--- src/rtl/load_store_unit_if.sv ---
// Execute-side request/response and data-memory req/ack signals of the load/store unit.
// slave is the unit's view; master is the view of whoever drives execute and memory.
interface load_store_unit_if;
    logic        Start;
    logic        MemWrite;
    logic [31:0] ALUResult;
    logic [31:0] WriteData;
    logic [2:0]  Funct3;
    logic        MemReq;
    logic        MemWe;
    logic [31:0] MemAddr;
    logic [3:0]  MemWStrb;
    logic [31:0] MemWData;
    logic [31:0] MemRData;
    logic        MemAck;
    logic [31:0] ReadData;
    logic        Done;
    logic        Error;
    logic        Busy;

    modport slave (
        input  Start, MemWrite, ALUResult, WriteData, Funct3, MemRData, MemAck,
        output MemReq, MemWe, MemAddr, MemWStrb, MemWData, ReadData, Done, Error, Busy
    );

    modport master (
        output Start, MemWrite, ALUResult, WriteData, Funct3, MemRData, MemAck,
        input  MemReq, MemWe, MemAddr, MemWStrb, MemWData, ReadData, Done, Error, Busy
    );
endinterface

--- src/rtl/load_store_unit.sv ---
// RV32I load/store stage: drives a req/ack memory port and returns extended load data.
// Start-to-Done is 2 cycles with no wait states (1 on error); Busy holds upstream until Done.
module load_store_unit #(
    parameter int TIMEOUT_CYCLES = 16,
    parameter int CNT_W          = 5
) (
    input  logic                  clk,
    input  logic                  rst_n,
    load_store_unit_if.slave      bus
);
    typedef enum logic [1:0] {IDLE, REQ, RESP} state_t;

    state_t      state, state_nxt;
    logic [CNT_W-1:0] cnt, cnt_nxt;
    logic        mem_req, mem_req_nxt;
    logic        mem_we, mem_we_nxt;
    logic [31:0] mem_addr, mem_addr_nxt;
    logic [3:0]  mem_strb, mem_strb_nxt;
    logic [31:0] mem_wdata, mem_wdata_nxt;
    logic [31:0] read_data, read_data_nxt;
    logic        done, done_nxt;
    logic        error, error_nxt;
    logic        is_load, is_load_nxt;
    logic [2:0]  f3, f3_nxt;
    logic [1:0]  off, off_nxt;

    logic        legal;
    logic        aligned;
    logic [3:0]  st_strb;
    logic [31:0] st_data;
    logic [31:0] lane;
    logic [15:0] half;
    logic [31:0] ld_data;

    // Decode of the incoming request, only meaningful while Start is sampled in IDLE
    always_comb begin
        legal   = 1'b0;
        aligned = 1'b1;
        st_strb = 4'b1111;
        st_data = bus.WriteData;
        if (bus.MemWrite)
            legal = (bus.Funct3 == 3'b000) || (bus.Funct3 == 3'b001) || (bus.Funct3 == 3'b010);
        else
            legal = (bus.Funct3 == 3'b000) || (bus.Funct3 == 3'b001) || (bus.Funct3 == 3'b010) ||
                    (bus.Funct3 == 3'b100) || (bus.Funct3 == 3'b101);
        case (bus.Funct3[1:0])
            2'b00: begin
                st_strb = 4'b0001 << bus.ALUResult[1:0];
                st_data = {4{bus.WriteData[7:0]}};
            end
            2'b01: begin
                aligned = ~bus.ALUResult[0];
                st_strb = bus.ALUResult[1] ? 4'b1100 : 4'b0011;
                st_data = {2{bus.WriteData[15:0]}};
            end
            default: begin
                aligned = (bus.ALUResult[1:0] == 2'b00);
                st_strb = 4'b1111;
                st_data = bus.WriteData;
            end
        endcase
    end

    always_comb begin
        lane = bus.MemRData >> {off, 3'b000};
        half = off[1] ? bus.MemRData[31:16] : bus.MemRData[15:0];
        case (f3)
            3'b000:  ld_data = {{24{lane[7]}}, lane[7:0]};
            3'b001:  ld_data = {{16{half[15]}}, half};
            3'b100:  ld_data = {24'd0, lane[7:0]};
            3'b101:  ld_data = {16'd0, half};
            default: ld_data = bus.MemRData;
        endcase
    end

    always_comb begin
        state_nxt     = state;
        cnt_nxt       = cnt;
        mem_req_nxt   = mem_req;
        mem_we_nxt    = mem_we;
        mem_addr_nxt  = mem_addr;
        mem_strb_nxt  = mem_strb;
        mem_wdata_nxt = mem_wdata;
        read_data_nxt = read_data;
        done_nxt      = done;
        error_nxt     = error;
        is_load_nxt   = is_load;
        f3_nxt        = f3;
        off_nxt       = off;
        case (state)
            IDLE: begin
                if (bus.Start) begin
                    is_load_nxt = ~bus.MemWrite;
                    f3_nxt      = bus.Funct3;
                    off_nxt     = bus.ALUResult[1:0];
                    if (legal && aligned) begin
                        state_nxt     = REQ;
                        cnt_nxt       = '0;
                        mem_req_nxt   = 1'b1;
                        mem_we_nxt    = bus.MemWrite;
                        mem_addr_nxt  = {bus.ALUResult[31:2], 2'b00};
                        mem_strb_nxt  = bus.MemWrite ? st_strb : 4'b0000;
                        mem_wdata_nxt = st_data;
                    end else begin
                        state_nxt = RESP;
                        done_nxt  = 1'b1;
                        error_nxt = 1'b1;
                    end
                end
            end
            REQ: begin
                if (bus.MemAck) begin
                    state_nxt   = RESP;
                    cnt_nxt     = '0;
                    mem_req_nxt = 1'b0;
                    mem_we_nxt  = 1'b0;
                    done_nxt    = 1'b1;
                    error_nxt   = 1'b0;
                    if (is_load)
                        read_data_nxt = ld_data;
                end else if (cnt == CNT_W'(TIMEOUT_CYCLES - 1)) begin
                    state_nxt   = RESP;
                    cnt_nxt     = '0;
                    mem_req_nxt = 1'b0;
                    mem_we_nxt  = 1'b0;
                    done_nxt    = 1'b1;
                    error_nxt   = 1'b1;
                end else begin
                    cnt_nxt = cnt + 1'b1;
                end
            end
            RESP: begin
                state_nxt = IDLE;
                done_nxt  = 1'b0;
                error_nxt = 1'b0;
            end
            default: state_nxt = IDLE;
        endcase
    end

    always_ff @(posedge clk or negedge rst_n) begin
        if (!rst_n) begin
            state     <= IDLE;
            cnt       <= '0;
            mem_req   <= 1'b0;
            mem_we    <= 1'b0;
            mem_addr  <= '0;
            mem_strb  <= '0;
            mem_wdata <= '0;
            read_data <= '0;
            done      <= 1'b0;
            error     <= 1'b0;
            is_load   <= 1'b0;
            f3        <= '0;
            off       <= '0;
        end else begin
            state     <= state_nxt;
            cnt       <= cnt_nxt;
            mem_req   <= mem_req_nxt;
            mem_we    <= mem_we_nxt;
            mem_addr  <= mem_addr_nxt;
            mem_strb  <= mem_strb_nxt;
            mem_wdata <= mem_wdata_nxt;
            read_data <= read_data_nxt;
            done      <= done_nxt;
            error     <= error_nxt;
            is_load   <= is_load_nxt;
            f3        <= f3_nxt;
            off       <= off_nxt;
        end
    end

    assign bus.MemReq   = mem_req;
    assign bus.MemWe    = mem_we;
    assign bus.MemAddr  = mem_addr;
    assign bus.MemWStrb = mem_strb;
    assign bus.MemWData = mem_wdata;
    assign bus.ReadData = read_data;
    assign bus.Done     = done;
    assign bus.Error    = error;
    assign bus.Busy     = (state != IDLE);
endmodule

--- src/flat_wrapper.sv ---
// flat-port wrapper written by rule: the top's interface ports become plain ports
module load_store_unit_flat 
#(
    parameter int TIMEOUT_CYCLES = 16,
    parameter int CNT_W          = 5
)
  (clk, rst_n, bus_Start, bus_MemWrite, bus_ALUResult, bus_WriteData, bus_Funct3, bus_MemRData, bus_MemAck, bus_MemReq, bus_MemWe, bus_MemAddr, bus_MemWStrb, bus_MemWData, bus_ReadData, bus_Done, bus_Error, bus_Busy);
  load_store_unit_if bus_i ();
  input  logic clk;
  input  logic rst_n;
  input wire logic [$bits(bus_i.Start)-1:0] bus_Start;
  input wire logic [$bits(bus_i.MemWrite)-1:0] bus_MemWrite;
  input wire logic [$bits(bus_i.ALUResult)-1:0] bus_ALUResult;
  input wire logic [$bits(bus_i.WriteData)-1:0] bus_WriteData;
  input wire logic [$bits(bus_i.Funct3)-1:0] bus_Funct3;
  input wire logic [$bits(bus_i.MemRData)-1:0] bus_MemRData;
  input wire logic [$bits(bus_i.MemAck)-1:0] bus_MemAck;
  output wire logic [$bits(bus_i.MemReq)-1:0] bus_MemReq;
  output wire logic [$bits(bus_i.MemWe)-1:0] bus_MemWe;
  output wire logic [$bits(bus_i.MemAddr)-1:0] bus_MemAddr;
  output wire logic [$bits(bus_i.MemWStrb)-1:0] bus_MemWStrb;
  output wire logic [$bits(bus_i.MemWData)-1:0] bus_MemWData;
  output wire logic [$bits(bus_i.ReadData)-1:0] bus_ReadData;
  output wire logic [$bits(bus_i.Done)-1:0] bus_Done;
  output wire logic [$bits(bus_i.Error)-1:0] bus_Error;
  output wire logic [$bits(bus_i.Busy)-1:0] bus_Busy;
  assign bus_i.Start = bus_Start;
  assign bus_i.MemWrite = bus_MemWrite;
  assign bus_i.ALUResult = bus_ALUResult;
  assign bus_i.WriteData = bus_WriteData;
  assign bus_i.Funct3 = bus_Funct3;
  assign bus_i.MemRData = bus_MemRData;
  assign bus_i.MemAck = bus_MemAck;
  assign bus_MemReq = bus_i.MemReq;
  assign bus_MemWe = bus_i.MemWe;
  assign bus_MemAddr = bus_i.MemAddr;
  assign bus_MemWStrb = bus_i.MemWStrb;
  assign bus_MemWData = bus_i.MemWData;
  assign bus_ReadData = bus_i.ReadData;
  assign bus_Done = bus_i.Done;
  assign bus_Error = bus_i.Error;
  assign bus_Busy = bus_i.Busy;
  load_store_unit #(.TIMEOUT_CYCLES(TIMEOUT_CYCLES), .CNT_W(CNT_W)) u_core (.clk(clk), .rst_n(rst_n), .bus(bus_i));
endmodule
--- config.mk ---
export PLATFORM = asap7
export DESIGN_NAME = load_store_unit_flat
export DESIGN_NICKNAME = d
export VERILOG_FILES = /design/src/rtl/load_store_unit_if.sv /design/src/rtl/load_store_unit.sv /design/src/flat_wrapper.sv
export SDC_FILE = /design/constraint.sdc
export NUM_CORES = 1
export LEC_CHECK = 0
export BUFFER_PORTS_ARGS = -buffer_cell BUFx2_ASAP7_75t_R
export CAP_MARGIN = 10
export CORE_MARGIN = 2
export CORE_UTILIZATION = 48
export CORNER = TC
export CTS_CLUSTER_SIZE = 25
export DETAILED_ROUTE_END_ITERATION = 10
export PLACE_DENSITY_LB_ADDON = 0.25
export SYNTH_ARGS = -nofsm -noshare
export SYNTH_HDL_FRONTEND = slang
export SYNTH_SLANG_ARGS = --single-unit
--- constraint.sdc ---
# times in ps, capacitances in fF
create_clock -name clk -period 250 [get_ports clk]
set_input_delay 12.5 -clock clk [delete_from_list [all_inputs] [get_ports clk]]
set_output_delay 12.5 -clock clk [all_outputs]
set_load 5 [all_outputs]
==> results of run 1 <==
[stage by stage]
step / instance area [um^2] / TNS (ps) / cells / hold slack, ps / util (%)
5_1_grt: 140 / -563 / 1363 / 0.00844 / 75.2
6_report: 140 / -270 / 1363 / 3.60 / 75.2
2_1_floorplan: 97.2 / -187 / 778 / -8.66 / -
4_1_cts: 137 / -200 / 1345 / 0.270 / 73.8
3_3_place_gp: 116 / -295 / 1092 / 31.1 / 62.2
3_5_place_dp: 116 / -323 / 1092 / 31.5 / 62.2
[area by class of cell]
cell class              count  area, um^2
tie cells                 117        5.12
repair buffers            489        38.1
fillers                   874        46.0
clock inverters             7       0.525
inverters                 125        5.54
multi-input cells         385        39.4
clock buffers              25        4.69
well taps                 100        2.92
flip-flops and latches    115        43.6
[per-layer routing]
| metal | vias up | track usage (%) | share of wire (%) |
|---|---|---|---|
| M5 | 4 | 3.55 | 5.2 |
| M1 | 3183 | - | - |
| M7 | - | 0 | 0 |
| M3 | 736 | 20.6 | 49 |
| M6 | 4 | 0 | 0 |
| M2 | 4563 | 21.1 | 33 |
| M4 | 135 | 4.11 | 13 |
[what timing repair did]
action,CTS,global route
pin swaps,10,12
setup buffers,1,5
endpoints found under the hold margin,150,9
setup endpoints to repair,58,62
resized for setup,4,28
hold buffers,219,9
cloned,1,5
[power by group]
| part | total, mW | internal [mW] | switching, mW |
|---|---|---|---|
| sequential | 0.957 | 0.817 | 0.140 |
| clock | 0.620 | 0.389 | 0.231 |
| combinational | 1.43 | 0.619 | 0.808 |
| total | 3.00 | 1.82 | 1.18 |
[worst max-delay path, delay by kind of cell (launching register included)]
kind	cells	cell delay, ps
buffers and inverters	1	21
AND/OR/NAND/NOR	2	73
AO/OA/AOI/OAI	3	76
flip-flops	1	73
[cell usage after synthesis (3+ instances only)]
library cell    n
AND2x2         73
AND3x1          8
AO21x1         39
AO21x2         32
AO22x1          3
AOI21x1        37
AOI22x1         8
BUFx12f         4
BUFx2          23
BUFx3           3
BUFx6f          7
DFFASRHQNx1   115
INVx1         123
NAND2x1        68
OA211x2        34
OA21x2         47
OAI21x1         4
OR2x2           9
OR3x1           3
OR4x1           3
[state kept, by name, indices dropped and copies added (netlist names), 2 cells and up]
signal / flops
u_core.f3: 3
u_core.bus.ReadData: 32
u_core.cnt: 5
u_core.bus.MemAddr: 30
u_core.off: 2
u_core.bus.MemWData: 32
u_core.bus.MemWStrb: 4
u_core.state: 2
[logic make-up after synthesis]
family | share of synthesized area (%)
compound gates | 25.3
simple gates | 16.7
buf+inv | 10.5
flops | 47.5
other cells | 0.0952
[worst max-delay path by stage]
stage	startpoint	endpoint	slack, ps	depth (start not counted)
floorplan	u_core.off[1]$_DFFE_PN0P_	u_core.bus.ReadData[25]$_DFFE_PN0P_	-11	7
global placement	u_core.off[1]$_DFFE_PN0P_	u_core.bus.ReadData[28]$_DFFE_PN0P_	-14	5
detailed placement	u_core.off[1]$_DFFE_PN0P_	u_core.bus.ReadData[29]$_DFFE_PN0P_	-15	5
CTS	u_core.off[1]$_DFFE_PN0P_	u_core.bus.ReadData[11]$_DFFE_PN0P_	-16	6
global route	u_core.off[1]$_DFFE_PN0P_	u_core.bus.ReadData[14]$_DFFE_PN0P_	-24	6
finish	u_core.off[1]$_DFFE_PN0P_	u_core.bus.ReadData[12]$_DFFE_PN0P_	-17	6
==> out/results.ini, run 1 <==
[clocking]
numCtsBuffers=17
cts-root-buf=BUFx4
ctsLongestPathBuffers=2
clock-sinks=115
cts.reportedPaths.clkPinSlew_ps=13
clock_latency_ps=83
cts_tree=done
cts-htree-levels=4

[critical_path]
reg2reg_depth=6
cp-end-kind=register
path_class=reg2reg
crit_fanout=7
slowest_stage=DFFASRHQNx1
cp_cell_sequence=AND2x2 -> AO211x2 -> AND4x2 -> BUFx6f -> AOI21x1 -> AOI22x1
cp.required_ps=309
regToRegStartpoint=u_core.off[1]$_DFFE_PN0P_
crit_path_start_kind=register
r2r_slack_ps=-17
r2r-end=u_core.bus.ReadData[12]$_DFFE_PN0P_
cp_data_arrival_time_ps=326
slowest_delay_ps=73

[route]
drt_iter0_drc=198
dr_wl_m3_mm=1.34
wl_mm=2.75
ant_nets=0
dr_wl_m4_um=364
drt-pass1-iter-count=4
drc=0
vias=8625
routedWlPerCell_um=2.02
m2_length_um=899
viasPerCell=6.33

[finish]
drive_gt1_share_pct=58.0
area_growth_pct=52.3
layout_common_cells=BUFx2, INVx1, DFFASRHQNx1, TIEHIx1, AND2x2
nNetsFinal=1354
num_antenna_cells=0
final_common_cell=BUFx2

[yosys]
ys_seq_area_share_pct=47.5
ys_seq_elements=115
synth_ff_type=DFFASRHQNx1
yosys_warnings=1
ys_types=36
netlist_instances=663
syn-cell-area_um2=91.9
synth_area_leaders=DFFASRHQNx1, AND2x2, NAND2x1
avgSynthCellArea_um2=0.139
synth_top_area_share_pct=47.5
ys_async_sr_fraction_pct=100
synth_area_leader_cell=DFFASRHQNx1

[sta]
relSlewSlack_pct=55.4
min_period_ps=267
period_share_pct=107
rsz0062_at_grt=true
fin_skew_ps=5.13
tightestPinTransition_ps=143
max_freq_ghz=3.74
setup_viol=32
timing.final.ws_setup_ps=-17.2
slew_violations=0
final_hold_viol_count=0

[floorplanning]
start_util_pct=49.4
rows=50
ios=209
die_w_um=17.8
die_y_um=17.8
core_area_um2=186
dieArea_um2=318

[power]
p_leak_nw=112
totalPowerFinal_mw=3.00
ir_drop_mv=7.74
p_per_area_nw_per_um2=21500

[job]
cap_violations=0

[place]
port_buffers=206
routabilityCongestion=0.581
dp_hpwl_mm=1.84
place_ws_ps=-15.3

[hold_path]
worstHoldStart=bus_ALUResult[12]
hold_end=u_core.bus.MemAddr[12]$_DFFE_PN0P_
min_path_cells=5
hold_path.class=in2reg

[global_route]
grt_max_degree=36
grt-ovfl-total=0
grt_pass1_vias=8079
grtUsageTotal_pct=10.1
grt_pass1_wl_mm=4.18

[outcome]
status=complete, but fails checks
violations=negative setup slack

Power figures use the tool's default switching activity.
==> run 2, diff against run 1 <==
--- a/config.mk
+++ b/config.mk
@@ -13,6 +13,9 @@
 export CTS_CLUSTER_SIZE = 25
 export DETAILED_ROUTE_END_ITERATION = 10
 export PLACE_DENSITY_LB_ADDON = 0.25
+export RECOVER_POWER = 100
+export REMOVE_ABC_BUFFERS = 1
+export SETUP_SLACK_MARGIN = 5.0
 export SYNTH_ARGS = -nofsm -noshare
 export SYNTH_HDL_FRONTEND = slang
 export SYNTH_SLANG_ARGS = --single-unit
==> out/results.ini, run 2 (synthesis results as in run 1) <==
[global_route]
grt-ovfl-total=0
busiest_layer=M3
gr-usage-m4_pct=2.83
grtUsageTotal_pct=9.93
grt_pass1_wl_mm=4.10
use_m2_pct=20.7
grt_pass1_vias=7975
m3_usage_pct=20.8
grt_max_degree=37

[finish]
multi_input_area_um2=39.2
layout_common_cells=BUFx2, INVx1, DFFASRHQNx1, TIEHIx1, AND2x2
fillerInstances=831
area_growth_pct=54.5
seqCellArea_um2=43.6
num_antenna_cells=0
final_cell_area_um2=142
nNetsFinal=1375
final_common_cell=BUFx2
drive_gt1_share_pct=58.6

[clocking]
numCtsBuffers=17
clock-sinks=115
cts_tree=done
cts.reportedPaths.clkPinSlew_ps=14
cts-htree-levels=4
cts-root-buf=BUFx4
clock_latency_ps=82
ctsLongestPathBuffers=2

[sta]
setup_viol=17
timing.final.ws_setup_ps=-5.60
final_hold_viol_count=0
slew_violations=0
tightestPinTransition_ps=139
fin_skew_ps=4.85
min_period_ps=256
period_share_pct=102
rsz0062_at_grt=true
relSlewSlack_pct=56.6
max_freq_ghz=3.91
tns_ps=-70.6

[floorplanning]
die_w_um=17.8
dieArea_um2=318
ios=209
start_util_pct=49.4
core_area_um2=186
rows=50
die_y_um=17.8

[hold_path]
worstHoldStart=bus_WriteData[23]
hold_path.class=in2reg

[critical_path]
crit_fanout=8
cp_cell_sequence=INVx2 -> AO211x2 -> AND4x2 -> OA22x2 -> OA21x2
regToRegStartpoint=u_core.off[1]$_DFFE_PN0P_
slowest_stage=DFFASRHQNx1
critPathBufInv=1
crit_start=u_core.off[1]$_DFFE_PN0P_
path_class=reg2reg
cp-end-kind=register
slowest_delay_ps=71
cp.required_ps=312
cp_data_arrival_time_ps=318
crit_path_start_kind=register
crit_family=compound AO/OA/AOI/OAI gates

[route]
drt_iter0_drc=169
dr_wl_m3_mm=1.41
routedWlPerCell_um=1.99
drc=0
drt-pass1-iter-count=4
wl_mm=2.75
dr_wl_m4_um=321
ant_nets=0
viasPerCell=6.21
vias=8599
m2_length_um=872

[power]
p_comb_share_pct=47.0
p_per_area_nw_per_um2=21300
p_clk_share_pct=21.5
power_frac_seq_pct=31.5
p_int_mw=1.84
ir_drop_mv=6.42
switching_share_pct=39.1
p_leak_nw=116
p_switching_mw=1.19

[place]
place_ws_ps=-12.0
port_buffers=206
routabilityCongestion=0.546
dp_hpwl_mm=1.83
place_area_um2=116

[outcome]
violations=negative setup slack
status=complete, but fails checks

[job]
cap_violations=0

run 2: changes by cell type in the layout (fill, tap and decap cells not counted), moves of 3 or more:
cell	change
BUFx3	-10
INVx5	+3
INVx3	-5
BUFx8	-6
BUFx10	+6
BUFx2	+27
BUFx4f	+3
run 2: path summary, 6_finish.rpt:
kind / end / slack (ps) / depth (start not counted)
max in group asynchronous: u_core.bus.MemAddr[7]$_DFFE_PN0P_ / 149 / 7
min reg2reg: u_core.bus.MemWData[14]$_DFFE_PN0P_ / 57 / 1
min in group asynchronous: u_core.bus.MemAddr[8]$_DFFE_PN0P_ / 31 / 6
min: u_core.bus.MemWData[23]$_DFFE_PN0P_ / 4 / 6
max reg2reg: u_core.bus.ReadData[17]$_DFFE_PN0P_ / -6 / 5
max: u_core.bus.ReadData[17]$_DFFE_PN0P_ / -6 / 5
run 2: per-layer routing:
metal / vias up / share of wire, %
M5: 0 / 5.4
M7: - / 0
M1: 3224 / -
M3: 707 / 51
M6: 0 / 0
M4: 149 / 12
M2: 4519 / 32
run 2: worst reg2reg max path, stage by stage, from the launching register on:
cell and delay, ps:
DFFASRHQNx1 71, INVx2 22, AO211x2 30, AND4x2 43
OA22x2 38, OA21x2 32
run 2: cell type report:
class | instances | area share, %
tie | 117 | 3.61
inverter | 125 | 3.88
tap | 100 | 2.05
timing repair buffer | 511 | 28.3
clock buffer | 24 | 3.38
sequential | 115 | 30.7
multi-input combinational | 384 | 27.6
clock inverter | 8 | 0.493
run 2: power groups by stage:
stage | clock network, mW | registers (mW) | logic, mW
final | 0.652 | 0.955 | 1.42
after global routing | 0.677 | 0.966 | 1.48
after CTS | 0.659 | 0.952 | 1.40
after detailed placement | 0 | 0.961 | 1.33
after global placement | 0 | 0.958 | 1.32
after floorplan | 0 | 0.952 | 0.910
run 2: metrics by stage:
step	util [%]	power (mW)	hold WS, ps	instances
2_1_floorplan	-	1.86	-8.66	740
3_3_place_gp	62.5	2.28	30.7	1093
3_5_place_dp	62.5	2.29	31.8	1093
4_1_cts	74.8	3.01	-24.6	1357
5_1_grt	76.4	3.12	0.231	1384
6_report	76.4	3.03	4.21	1384
run 2: repair_timing:
| action | 4_1_cts | 5_1_grt |
|---|---|---|
| setup endpoints to repair | 27 | 70 |
| setup buffers | 3 | 3 |
| hold buffers | 227 | 18 |
| endpoints found under the hold margin | 202 | 17 |
| resized for setup | 2 | 24 |
| gates cloned | 2 | 6 |
| pin swaps | 19 | 30 |
==> run 3, diff against run 2 <==
==> constraint.sdc (replaced) <==
# times in ps, capacitances in fF
create_clock -name clk -period 210 [get_ports clk]
set_input_delay 10.5 -clock clk [delete_from_list [all_inputs] [get_ports clk]]
set_output_delay 10.5 -clock clk [all_outputs]
set_load 5 [all_outputs]
==> out/results.ini, run 3 (synthesis results as in run 1) <==
[outcome]
status=complete, but fails checks
violations=negative setup slack

[finish]
num_antenna_cells=0
area_growth_pct=73.1
nNetsFinal=1502
finalNonFillerCells=1511
final_common_cell=BUFx2
layout_common_cells=BUFx2, BUFx3, INVx1
fillerInstances=638
drive_gt1_share_pct=63.0
seqCellArea_um2=43.6
multi_input_area_um2=42.2

[clocking]
numCtsBuffers=17
cts-htree-levels=4
clock-sinks=115
cts_tree=done
ctsLongestPathBuffers=2
cts.reportedPaths.clkPinSlew_ps=14
cts-root-buf=BUFx4
clock_latency_ps=83

[global_route]
grt-ovfl-total=0
grt_pass1_wl_mm=4.70
grtUsageTotal_pct=11.4
grt_max_degree=33
grt_pass1_vias=8881

[job]
cap_violations=0

[route]
drt-pass1-iter-count=4
vias=9724
drt_iter0_drc=167
viasPerCell=6.44
ant_nets=0
drc=0
wl_mm=3.45
routedWlPerCell_um=2.28

[place]
routabilityCongestion=0.553
port_buffers=206
dp_hpwl_mm=1.87
dp.cells=1126
place_ws_ps=-54.8

[floorplanning]
core_area_um2=186
die_y_um=17.8
ios=209
dieArea_um2=318
rows=50
start_util_pct=49.4
die_w_um=17.8

[power]
totalPowerFinal_mw=4.04
p_leak_nw=144
p_int_mw=2.47
power_frac_seq_pct=27.8
p_comb_share_pct=53.8
p_switching_mw=1.56
p_clk_share_pct=18.4
switching_share_pct=38.8
p_per_area_nw_per_um2=25400
ir_drop_mv=8.00

[critical_path]
crit_path_start_kind=register
path_class=reg2reg
reg2reg_depth=7
cp-end-kind=register
r2r-end=u_core.bus.ReadData[3]$_DFFE_PN0P_
crit_fanout=9
cp.required_ps=285
r2r_slack_ps=-52
regToRegStartpoint=u_core.state[1]$_DFFE_PN0P_
cp_data_arrival_time_ps=336

[sta]
setup_viol=114
slew_violations=0
final_hold_viol_count=0
rsz0062_at_grt=true
fin_skew_ps=5.13
period_share_pct=125
max_freq_ghz=3.82
tightestPinTransition_ps=151
tns_ps=-4008
relSlewSlack_pct=52.8
min_period_ps=262
timing.final.ws_setup_ps=-51.9
holdWs_ps=4.57

[hold_path]
worstHoldStart=bus_MemRData[13]
hold_path.class=in2reg
hold_end=u_core.bus.ReadData[13]$_DFFE_PN0P_
min_path_cells=6

run 3: repair_timing:
action | CTS | global route
setup buffers | 23 | 60
hold buffers | 239 | 22
setup endpoints to repair | 119 | 203
endpoints found under the hold margin | 225 | 19
gates cloned | 11 | 2
resized for setup | 111 | 92
pin swaps | 66 | 22
run 3: area by class of cell:
cell class                 instances  share of cell area, %
timing repair buffer             637                   34.2
sequential                       115                   27.4
multi-input combinational        385                   26.5
inverter                         125                   3.51
tie                              117                   3.22
clock buffer                      22                   2.71
tap                              100                   1.83
clock inverter                    10                  0.541
run 3: worst max-delay path by stage:
stage                                      startpoint                                   to  slack (ps)  cells past startpoint
after floorplan           u_core.state[1]$_DFFE_PN0P_  u_core.bus.ReadData[10]$_DFFE_PN0P_        -221                      4
after global placement      u_core.off[1]$_DFFE_PN0P_  u_core.bus.ReadData[22]$_DFFE_PN0P_         -51                      5
after detailed placement    u_core.off[1]$_DFFE_PN0P_  u_core.bus.ReadData[20]$_DFFE_PN0P_         -55                      5
after CTS                   u_core.off[1]$_DFFE_PN0P_  u_core.bus.ReadData[30]$_DFFE_PN0P_         -44                      5
after global routing      u_core.state[1]$_DFFE_PN0P_   u_core.bus.ReadData[3]$_DFFE_PN0P_         -56                      7
final                     u_core.state[1]$_DFFE_PN0P_   u_core.bus.ReadData[3]$_DFFE_PN0P_         -52                      7
run 3: per-stage QoR:
stage | util (%) | area [um^2]
final | 85.5 | 159
after global routing | 85.5 | 159
after CTS | 81.0 | 151
after detailed placement | 63.9 | 119
after global placement | 63.9 | 119
after floorplan | - | 92.8
run 3: per-layer routing:
layer | GRT usage, % | wire length [um] | vias up | part of all wire [%]
M1 | - | - | 3478 | -
M2 | 21.6 | 974 | 5167 | 28
M3 | 26.2 | 1890 | 903 | 55
M4 | 3.17 | 395 | 174 | 11
M5 | 4.31 | 193 | 2 | 5.6
M6 | 0 | 0 | 0 | 0
M7 | 0 | 0 | - | 0
run 3: worst max-delay path: stages, from the launching register on:
cell	delay, ps
DFFASRHQNx1	65
BUFx3	26
INVx2	8
OR4x1	43
BUFx6f	30
BUFx6f	26
AO21x1	26
OA21x2	26
run 3: power by group through the flow:
| stage | Clock, mW | Sequential (mW) | Combinational [mW] |
|---|---|---|---|
| floorplan | 0 | 1.13 | 1.08 |
| global placement | 0 | 1.14 | 1.61 |
| detailed placement | 0 | 1.14 | 1.62 |
| CTS | 0.738 | 1.13 | 1.82 |
| global route | 0.767 | 1.13 | 2.24 |
| finish | 0.742 | 1.12 | 2.17 |
